$ cat src/rtl/if_fetch_queue.sv
// rtl/if_fetch_queue.sv - instruction fetch sequencer feeding a DEPTH-entry instruction queue
// Optional macro IF_WINDOW_CHK_EN: fault when a fetch leaves the 2 KiB instruction window.
module if_fetch_queue #(
  parameter logic [31:0] RESET_PC = 32'h0000_0000,
  parameter int          DEPTH    = 2
) (
  input  logic        i_clk,
  input  logic        i_rst_n,
  input  logic        i_redirect,
  input  logic [31:0] i_redirect_pc,
  output logic [10:0] o_imem_addr,
  input  logic [31:0] i_imem_rdata,
  output logic        o_valid,
  input  logic        i_ready,
  output logic [31:0] o_instr,
  output logic [31:0] o_pc,
  output logic        o_fault
);

  localparam int PTR_W = (DEPTH > 1) ? $clog2(DEPTH) : 1;
  localparam int CNT_W = $clog2(DEPTH) + 1;
  localparam logic [CNT_W-1:0] FULL_CNT = CNT_W'(DEPTH);
  localparam logic [31:0] NOP_INSTR = 32'h0000_0013;

  typedef enum logic {
    ST_RUN   = 1'b0,
    ST_FAULT = 1'b1
  } state_t;

  state_t           state;
  logic [31:0]      pc;
  logic [31:0]      instr_q [DEPTH];
  logic [31:0]      pc_q    [DEPTH];
  logic [PTR_W-1:0] wr_ptr;
  logic [PTR_W-1:0] rd_ptr;
  logic [CNT_W-1:0] count;
  logic             fault_q;

  logic full;
  logic pop;
  logic can_push;
  logic win_err;
  logic push;
  logic enter_fault;

  // A full queue still accepts a push when the head leaves in the same cycle.
  always_comb begin
    full     = (count == FULL_CNT);
    pop      = (count != '0) && i_ready && !i_redirect;
    can_push = (state == ST_RUN) && !i_redirect && (!full || pop);
`ifdef IF_WINDOW_CHK_EN
    win_err  = (pc[31:11] != 21'd0);
`else
    win_err  = 1'b0;
`endif
    push        = can_push && !win_err;
    enter_fault = (state == ST_RUN) &&
                  ((i_redirect && (i_redirect_pc[1:0] != 2'b00)) || (can_push && win_err));
  end

  always_ff @(posedge i_clk or negedge i_rst_n) begin
    if (!i_rst_n) begin
      state   <= ST_RUN;
      pc      <= RESET_PC;
      wr_ptr  <= '0;
      rd_ptr  <= '0;
      count   <= '0;
      fault_q <= 1'b0;
      for (int i = 0; i < DEPTH; i++) begin
        instr_q[i] <= NOP_INSTR;
        pc_q[i]    <= RESET_PC;
      end
    end else begin
      if (enter_fault) begin
        state   <= ST_FAULT;
        fault_q <= 1'b1;
      end
      if (i_redirect) begin
        // Flush regardless of state; a faulted fetcher keeps its pc frozen.
        wr_ptr <= '0;
        rd_ptr <= '0;
        count  <= '0;
        if (state == ST_RUN) begin
          pc <= i_redirect_pc;
        end
      end else begin
        if (push) begin
          instr_q[wr_ptr] <= i_imem_rdata;
          pc_q[wr_ptr]    <= pc;
          wr_ptr          <= wr_ptr + PTR_W'(1);
          pc              <= pc + 32'd4;
        end
        if (pop) begin
          rd_ptr <= rd_ptr + PTR_W'(1);
        end
        if (push && !pop) begin
          count <= count + CNT_W'(1);
        end else if (pop && !push) begin
          count <= count - CNT_W'(1);
        end
      end
    end
  end

  assign o_imem_addr = pc[10:0];
  assign o_valid     = (count != '0);
  assign o_instr     = instr_q[rd_ptr];
  assign o_pc        = pc_q[rd_ptr];
  assign o_fault     = fault_q;

endmodule

$ cat config.mk
export PLATFORM = ihp-sg13g2
export DESIGN_NAME = if_fetch_queue
export DESIGN_NICKNAME = d
export VERILOG_FILES = /design/src/rtl/if_fetch_queue.sv
export SDC_FILE = /design/constraint.sdc
export NUM_CORES = 1
export LEC_CHECK = 0
export ABC_CLOCK_PERIOD_IN_PS = 2029
export BUFFER_PORTS_ARGS = -buffer_cell sg13g2_buf_4
export CAP_MARGIN = 20
export CORE_MARGIN = 25
export CORE_UTILIZATION = 56
export CTS_CLUSTER_SIZE = 5
export DETAILED_ROUTE_END_ITERATION = 6
export PLACE_DENSITY = 0.86
export SLEW_MARGIN = 40
export SYNTH_ARGS = -nofsm -noshare
export SYNTH_HDL_FRONTEND = slang
export SYNTH_SLANG_ARGS = --single-unit
$ cat constraint.sdc
create_clock -name i_clk -period 2.03 [get_ports i_clk]
set_clock_uncertainty 0.1 [all_clocks]
set_input_delay 0.1015 -clock i_clk [delete_from_list [all_inputs] [get_ports i_clk]]
set_output_delay 0.1015 -clock i_clk [all_outputs]
set_load 0.02 [all_outputs]
==> summary by stage, run 1 <==
Clock tree
The clock input transition at the sequential cells of the worst setup and hold paths is 30 ps. The root buffer cell is sg13g2_buf_8. After clock tree synthesis, the setup repair step added 0 buffers. The number of buffers created by CTS is 49.

The maximum level of the CTS H-tree is 5. In this run the deepest clock path goes through 3 buffers. TritonCTS built the clock tree. The total of cells resized after clock tree synthesis is 0. For the worst-skew pair, the clock arrives at the later sink with an insertion delay of 370 ps. The total number of clock tree sinks is 165.

Pwr
The analysis attributes to cell leakage a power of 539.9 nW. The maximum ir drop on the vdd rail is 8.195 mV. The power density normalized to cell area is 431.3 mW/mm^2. The design draws 8.300 mW.

Routing
After detailed routing, the number of remaining DRC violations is 0. The post-route antenna net violation count is 0. The via count normalized by instance count is 6.669. The number of iterations in the first detailed-routing pass is 5. In this run, the number of DRC markers left after iteration 0 of detailed routing was 477. Wire segments on Metal3 add up to 14550 um in the final route. The Metal4 wire length is 1444 um.

The routed length on Metal2 is 18190 um. The total vias in the final route is 6636. For this block, the routed nets add up to 34200 um of wire. Dividing the detail-routed wire length by the instance count gives 34.37 um. The uppermost metal layer occupied by signal nets is Metal5.

Placed design
Before CTS, the worst setup slack after placement is 320.6 ps. After legalization and detailed placement, the total HPWL measured 24010 um. The count of buffers inserted at the top-level ports is 144.

At the end of routability-driven placement, the weighted congestion stood at 0.5438. In this run, placement finished with an instance count of 873. Once placement finished, the instance area stood at 0.01660 mm^2.

Die
145 I/O pins were placed. The total die area is 0.04407 mm^2. The effective utilization at floorplan is 58.00%. The floorplan has 41 rows. In this run the horizontal extent of the chip is 209.9 um. The core area is 0.02470 mm^2. In this run the vertical extent of the chip is 209.9 um.

The number of well taps is 0.

Layout
The filler cells instantiated in the layout total 864. The diode insertion count for antenna repair is 0. In the final layout, the share of cells above drive strength 1 is 21.01%. The area growth from synthesis to layout is 34.34%.

After the last flow step, the layout net total stands at 1060. The sequential cells in the finished layout cover a total of 0.008083 mm^2. With fillers left out, the area of the finished cells amounts to 0.01924 mm^2.

For this run, the share of the core covered by cells in the final layout is 77.92%. The multi-input combinational cells in the finished layout cover a total of 0.005621 mm^2. The number of non-filler instances in the completed layout is 995.

Critical path
STA classifies the critical path startpoint as a flop. The highest fanout seen on the critical path is 8. The startpoint identified for the worst register-to-register timing path is pc[3]. The worst setup path is captured at a flop.

The launch point of the worst path is pc[3]. The data arrival time of the critical path is 1890 ps. The worst setup path is of the flop to flop kind.

The required time of the worst setup path is 2160 ps.

Flow run
The tool flagged a number of max-cap violations equal to 0.

Timing
The number of max-fanout violations in the final report came to 1. The number of hold-slack violations in the final timing report was 0. The final critical delay including setup and external delays is 1763 ps.

The max-slew headroom at the worst pin is 81.90%. The highest clock rate is 0.5671 GHz. Setup repair after global routing left no endpoint under its margin. The count of final max-slew check failures is 0.

Summed over all failing endpoints, the final setup total negative slack is 0 ps. At the pin with the least slew margin, the transition time is 453.9 ps. Setup slack closes at 266.5 ps. On the final layout, the worst hold slack is 175.0 ps. The worst path uses 86.87% of the clock period.

Setup violations remaining at the end of the flow were counted as 0.

Global routing
The total track usage is 10.26%. The largest net degree at the start of global routing is 17. The number of global-route vias before repair came to 6947. The first global-routing pass estimated 52370 um of wire. The initial antenna violation count was 0.

The total congestion overflow is 0.

Yosys
After synthesis the netlist holds a flip-flop and latch count of 165. The number of distinct library cell variants in the gate-level netlist after synthesis is 29. The most instantiated flip-flop cell in the synthesis netlist is sg13g2_dfrbpq_1. In this run the cell area of the synthesized design comes to 0.01432 mm^2.

The sequential share of the synthesized area is 56.43%. The count of mapped cells out of synthesis is 701. Synthesis produced a netlist with a net count of 769. For this run, the number of Yosys warnings is 1. The mean instance size in the synthesized netlist is 20.43 um^2.

Status
The final reports fail on max-fanout violations. The run finished, with violations left.

Hold path
The startpoint identified for the worst hold timing path is i_imem_rdata[4]. The kind of path behind the tightest hold check is input pin to flop.
## Yosys cell counts, drive strengths merged (11+ instances only)
master    n  area [um^2]
dfrbpq  165         8083
mux2    159         2885
buf      66        517.1
o21ai    65        589.7
nand2    57        413.7
nor2     31        225.0
a21oi    24        228.6
inv      19        103.4
nand3    18        163.3
a22oi    15        162.7
nor3     12        108.9
nand4    11        119.8
nor4     11        174.2
## sequential cells by signal, indices dropped and copies added, names as in the netlist
register	count
pc_q	64
pc	32
o_fault	1
wr_ptr	1
rd_ptr	1
count	2
instr_q	64
## logic make-up after synthesis
logic type	count (synthesis)	synth area share, %
AO/OA/AOI/OAI	116	7.963
buffers and inverters	85	4.332
multiplexers	159	20.14
XOR/XNOR	2	0.2027
AND/OR/NAND/NOR	174	10.93
flip-flops	165	56.43
## critical path, cell delays in order, from the launching register on
cell	delay, ps
sg13g2_dfrbpq_1	260
sg13g2_nand4_1	210
sg13g2_or4_1	340
sg13g2_nor4_2	420
sg13g2_a21oi_2	150
sg13g2_nor4_2	150
## report_power, final
part / switching [mW] / internal [mW]
registers: 0.0231 / 4.41
clock network: 1.10 / 2.34
logic: 0.189 / 0.233
total: 1.32 / 6.98
## cells in the final DEF, fill, tap and decap left out, types with 2 or more instances in the layout
master,count
sg13g2_or4_1,7
sg13g2_buf_2,8
sg13g2_dfrbpq_1,165
sg13g2_dlygate4sd3_1,68
sg13g2_buf_8,33
sg13g2_buf_16,16
sg13g2_or2_1,4
sg13g2_and2_1,4
sg13g2_a21o_1,8
sg13g2_a21oi_2,2
sg13g2_buf_1,85
sg13g2_nor4_2,5
sg13g2_a21oi_1,22
sg13g2_nor3_1,12
sg13g2_nand2_1,57
sg13g2_nand3_1,18
sg13g2_nand2b_1,10
sg13g2_a221oi_1,4
sg13g2_inv_1,24
sg13g2_nand4_1,11
sg13g2_mux2_1,159
sg13g2_nor4_1,6
sg13g2_nor2_1,31
sg13g2_nor2b_1,6
sg13g2_o21ai_1,65
sg13g2_buf_4,145
sg13g2_and4_1,2
sg13g2_a22oi_1,15
## final timing paths
check                      depth (start not counted)  slack, ps     endpoint
setup / recovery                                   5        270       pc[25]
hold / removal                                     3        170  instr_q[36]
setup reg to reg                                   5        270       pc[25]
hold reg to reg                                    2        170      pc_q[5]
max in group asynchronous                          5        890        pc[6]
min in group asynchronous                          3        380       pc[29]
## what timing repair did
item | CTS | global route
endpoints found under the hold margin | 102 | 0
hold buffers | 68 | 0
setup endpoints to repair | 0 | 0
## area by class of cell
type / instances / share of cell area, %
clock buffer: 49 / 7.816
clock inverter: 5 / 0.1414
inverter: 19 / 0.5374
multi-input combinational: 451 / 29.21
sequential: 165 / 42.00
timing repair buffer: 306 / 20.29
## per-layer routing
layer	vias to the layer above	GRT usage [%]
Metal1	3199	-
Metal2	3191	26.39
Metal3	242	15.48
Metal4	4	0.3422
Metal5	-	0
Power figures use the tool's default switching activity.
==> run 2, diff against run 1 <==
ABC_CLOCK_PERIOD_IN_PS = 2200   (was 2029)
CORE_UTILIZATION = 60   (was 56)
PLACE_DENSITY = 0.91   (was 0.86)
RECOVER_POWER = 100   (was not set)
clock period = 2.2 ns   (was 2.03 ns; I/O delays follow)
==> run 2 against run 1 <==
  * The flow still finishes with violations (max-fanout violations)
  * Via count rose by 3.5%
  * Cell count fell by 0.10%
  * Sequential share of layout area rose by 1.4 points
  * Power fell by 7.9%
  * Clock-buffer cell count did not move
  * First-iteration DRC count rose by 45%
  * Maximum frequency fell by 15%
  * Utilization rose by 2.3 points
==> summary by stage, run 2 (synthesis gave the netlist of run 1 again) <==
Status
Run status: finished, violations left (unchanged). Violated checks: max-fanout violations (unchanged).

Critical path
The buffers plus inverters on the worst setup path is 3 (was 0). The startpoint of the lowest-slack register-to-register path is pc[3] (unchanged). The endpoint class of the critical path is a flop (unchanged).

The number of cells on the worst reg-to-reg path came to 8 (was 5). The type of the worst setup path is flop to flop (unchanged). Crit-path cells: nand4_1, buf_1, or4_1, or4_1, buf_1, o21ai_1, nand3_1, dlygate4sd3_1 (was nand4_1, or4_1, nor4_2, a21oi_2, nor4_2). The capturing point of the worst reg2reg path was pc[24] (was pc[25]). The required time of the worst setup path is 2350 ps (was 2160 ps). The cell class contributing the biggest share of worst-path delay is simple AND/OR/NAND/NOR gates (unchanged). The startpoint class of the critical path is a flop (unchanged). The data arrival time of the critical path is 2220 ps (was 1890 ps). The number of logic stages on the critical path including buffering was 8 (was 5). The critical path endpoint is pc[24] (was pc[25]). The delay contributed by the slowest stage of the critical path came to 400 ps (was 420 ps).

The critical-path cell with the highest stage delay is sg13g2_dlygate4sd3_1 (was sg13g2_nor4_2). The highest fanout seen on the critical path is 8 (unchanged). The reg2reg setup slack was 130 ps (was 270 ps). The launch point of the worst path is pc[3] (unchanged).

Routing
The routed wire length on Metal3 is 14710 um (was 14550 um). The post-route antenna net violation count was 0 (unchanged). The count of unresolved DRC violations after routing is 0 (unchanged). The starting DRC count in detailed routing is 690 (was 477).

The Metal4 wire length is 2241 um (was 1444 um). The detailed-route wire length per cell was 35.96 um (was 34.37 um). The total vias in the final route was 6867 (was 6636).

The number of iterations in the first detailed-routing pass is 5 (unchanged). The final wirelength is 35740 um (was 34200 um). The via count normalized by instance count is 6.908 (was 6.669).

The routed length on Metal2 is 18750 um (was 18190 um).

Timing
The highest clock rate is 0.4828 GHz (was 0.5671 GHz). The number of max-fanout violations in the final report was 1 (unchanged). The final cycle utilization of the critical path is 94.14% (was 86.87%).

The transition at the pin with the smallest max-transition slack is 401.5 ps (was 453.9 ps). The count of final max-slew check failures is 0 (unchanged). The final-report setup violation count is 0 (unchanged). The final critical delay including setup and external delays is 2071 ps (was 1763 ps). The max-slew headroom at the worst pin came to 83.99% (was 81.90%). RSZ-0062 raised after global routing: false (unchanged). The number of hold-slack violations in the final timing report is 0 (unchanged).

The summed negative setup slack over all endpoints is 0 ps (unchanged). The setup slack after layout is 128.9 ps (was 266.5 ps).

Die
The number of well taps was 0 (unchanged). The cell row count is 40 (was 41). The number of top-level design ports was 145 (unchanged). The width of the chip was 204.5 um (was 209.9 um). The effective utilization at floorplan came to 61.68% (was 58.00%).

The core area is 0.02322 mm^2 (was 0.02470 mm^2). The total die area came to 0.04183 mm^2 (was 0.04407 mm^2). The vertical die dimension is 204.5 um (was 209.9 um).

Global routing
The initial antenna violation count was 0 (unchanged). The total track usage is 11.38% (was 10.26%). The number of global-route vias before repair came to 6944 (was 6947).

The total congestion overflow was 0 (unchanged). The wire length of the first global-routing pass is 54140 um (was 52370 um). The largest net degree at the start of global routing is 17 (unchanged).

Clock tree
The maximum number of buffers from clock root to sink came to 3 (unchanged). The root buffer cell is sg13g2_buf_8 (unchanged). The number of buffers created by CTS came to 49 (unchanged). The clock input transition at the sequential cells of the worst setup and hold paths was 30 ps (about the same).

The clock insertion delay at the later pin of the skew report came to 370 ps (about the same). The total number of clock tree sinks was 165 (unchanged). The TritonCTS clock tree is done (unchanged). The maximum level of the CTS H-tree came to 5 (unchanged).

Pwr
The proportion of total power due to net switching is 16.08% (was 15.85%). The post-route total power is 7.646 mW (was 8.300 mW). The leakage dissipation is 471.1 nW (was 539.9 nW).

The part of the total power dissipated in the clock network came to 41.8% (was 41.5%). The register share of total power was 53.5% (was 53.4%). The switching power total is 1.229 mW (was 1.316 mW).

The combinational share of power is 4.7% (was 5.1%). The internal power consumption is 6.416 mW (was 6.984 mW). The power density normalized to cell area is 410.2 mW/mm^2 (was 431.3 mW/mm^2). The maximum ir drop on the vdd rail is 4.661 mV (was 8.195 mV).

Layout
The final non-filler cell area is 0.01864 mm^2 (was 0.01924 mm^2). The diode insertion count for antenna repair came to 0 (unchanged). The relative area change from synthesis to final layout is 30.11% (was 34.34%). Top library cells by usage in the layout, fill and taps aside: sg13g2_buf_1 (171), sg13g2_dfrbpq_1 (165), sg13g2_mux2_1 (159) (was sg13g2_dfrbpq_1 (165), sg13g2_mux2_1 (159), sg13g2_buf_4 (145)). The number of nets in the finished design is 1059 (was 1060). Largest registers in the final layout: instr_q (64), pc_q (64), pc (32) (unchanged).

The commonest non-fill, non-tap cell in the layout was sg13g2_buf_1 (was sg13g2_dfrbpq_1). The final design utilization is 80.25% (was 77.92%). The layout cell share with drive strength beyond 1 is 11.97% (was 21.01%).

Placed design
The count of buffers inserted at the top-level ports is 144 (unchanged). The global placement routability congestion is 0.5608 (was 0.5438). The worst slack at placement is 415.6 ps (was 320.6 ps).

The post-placement cell area is 0.01657 mm^2 (was 0.01660 mm^2). The sum of net half-perimeters after detailed placement is 24010 um (about the same).

Hold path
The kind of path behind the tightest hold check is input pin to async pin (was input pin to flop).

Flow run
The count of maximum capacitance violations is 0 (unchanged).
-- run 2: changes by cell type in the layout (fill, tap and decap cells not counted) --
cell                  change
sg13g2_buf_4             -80
sg13g2_dlygate4sd2_1      +1
sg13g2_a21oi_2            -2
sg13g2_buf_2              -8
sg13g2_buf_1             +86
sg13g2_a21oi_1            +2
-- run 2: routing by layer --
layer	vias to the layer above	part of all wire, %	global-route usage [%]
Metal5	-	0.10	0
Metal2	3324	52	30.44
Metal4	8	6.3	0.6630
Metal3	331	41	16.11
Metal1	3204	-	-
-- run 2: cell type report --
class / instances / area [um^2]
clock buffers: 49 / 1504
clock inverters: 5 / 27.22
fillers: 769 / 4587
inverters: 19 / 103.4
multi-input cells: 451 / 5610
flip-flops and latches: 165 / 8083
repair buffers: 305 / 3309
-- run 2: how the worst min path moves through the flow --
stage                      from           to  slack [ps]  depth (start not counted)
detailed placement     pc_q[37]     pc_q[37]         180                          2
CTS                     i_rst_n     pc_q[61]           2                          2
global placement    instr_q[33]  instr_q[33]         170                          2
finish                  i_rst_n     pc_q[61]         100                          2
global route            i_rst_n     pc_q[61]         110                          2
floorplan               i_ready     count[1]          80                          1
-- run 2: through the flow --
step           hold slack [ps]  cells
6_report                 101.9    994
4_1_cts                  2.393    992
3_5_place_dp             176.5    870
2_1_floorplan            81.26    701
5_1_grt                  109.3    994
3_3_place_gp             170.4    870
-- run 2: power by group through the flow --
stage                     logic (mW)  registers (mW)  clock network [mW]
after detailed placement       0.303            4.12                   0
after global routing           0.384            4.09                3.33
after global placement         0.294            4.12                   0
final                          0.360            4.09                3.20
after floorplan                0.107            4.11                   0
after CTS                      0.383            4.09                3.15
-- run 2: what timing repair did --
item / 4_1_cts / 5_1_grt
gates resized for setup: 0 / 0
hold buffers: 68 / 0
endpoints found under the setup margin: 0 / 1
setup buffers: 0 / 2
endpoints found under the hold margin: 100 / 0
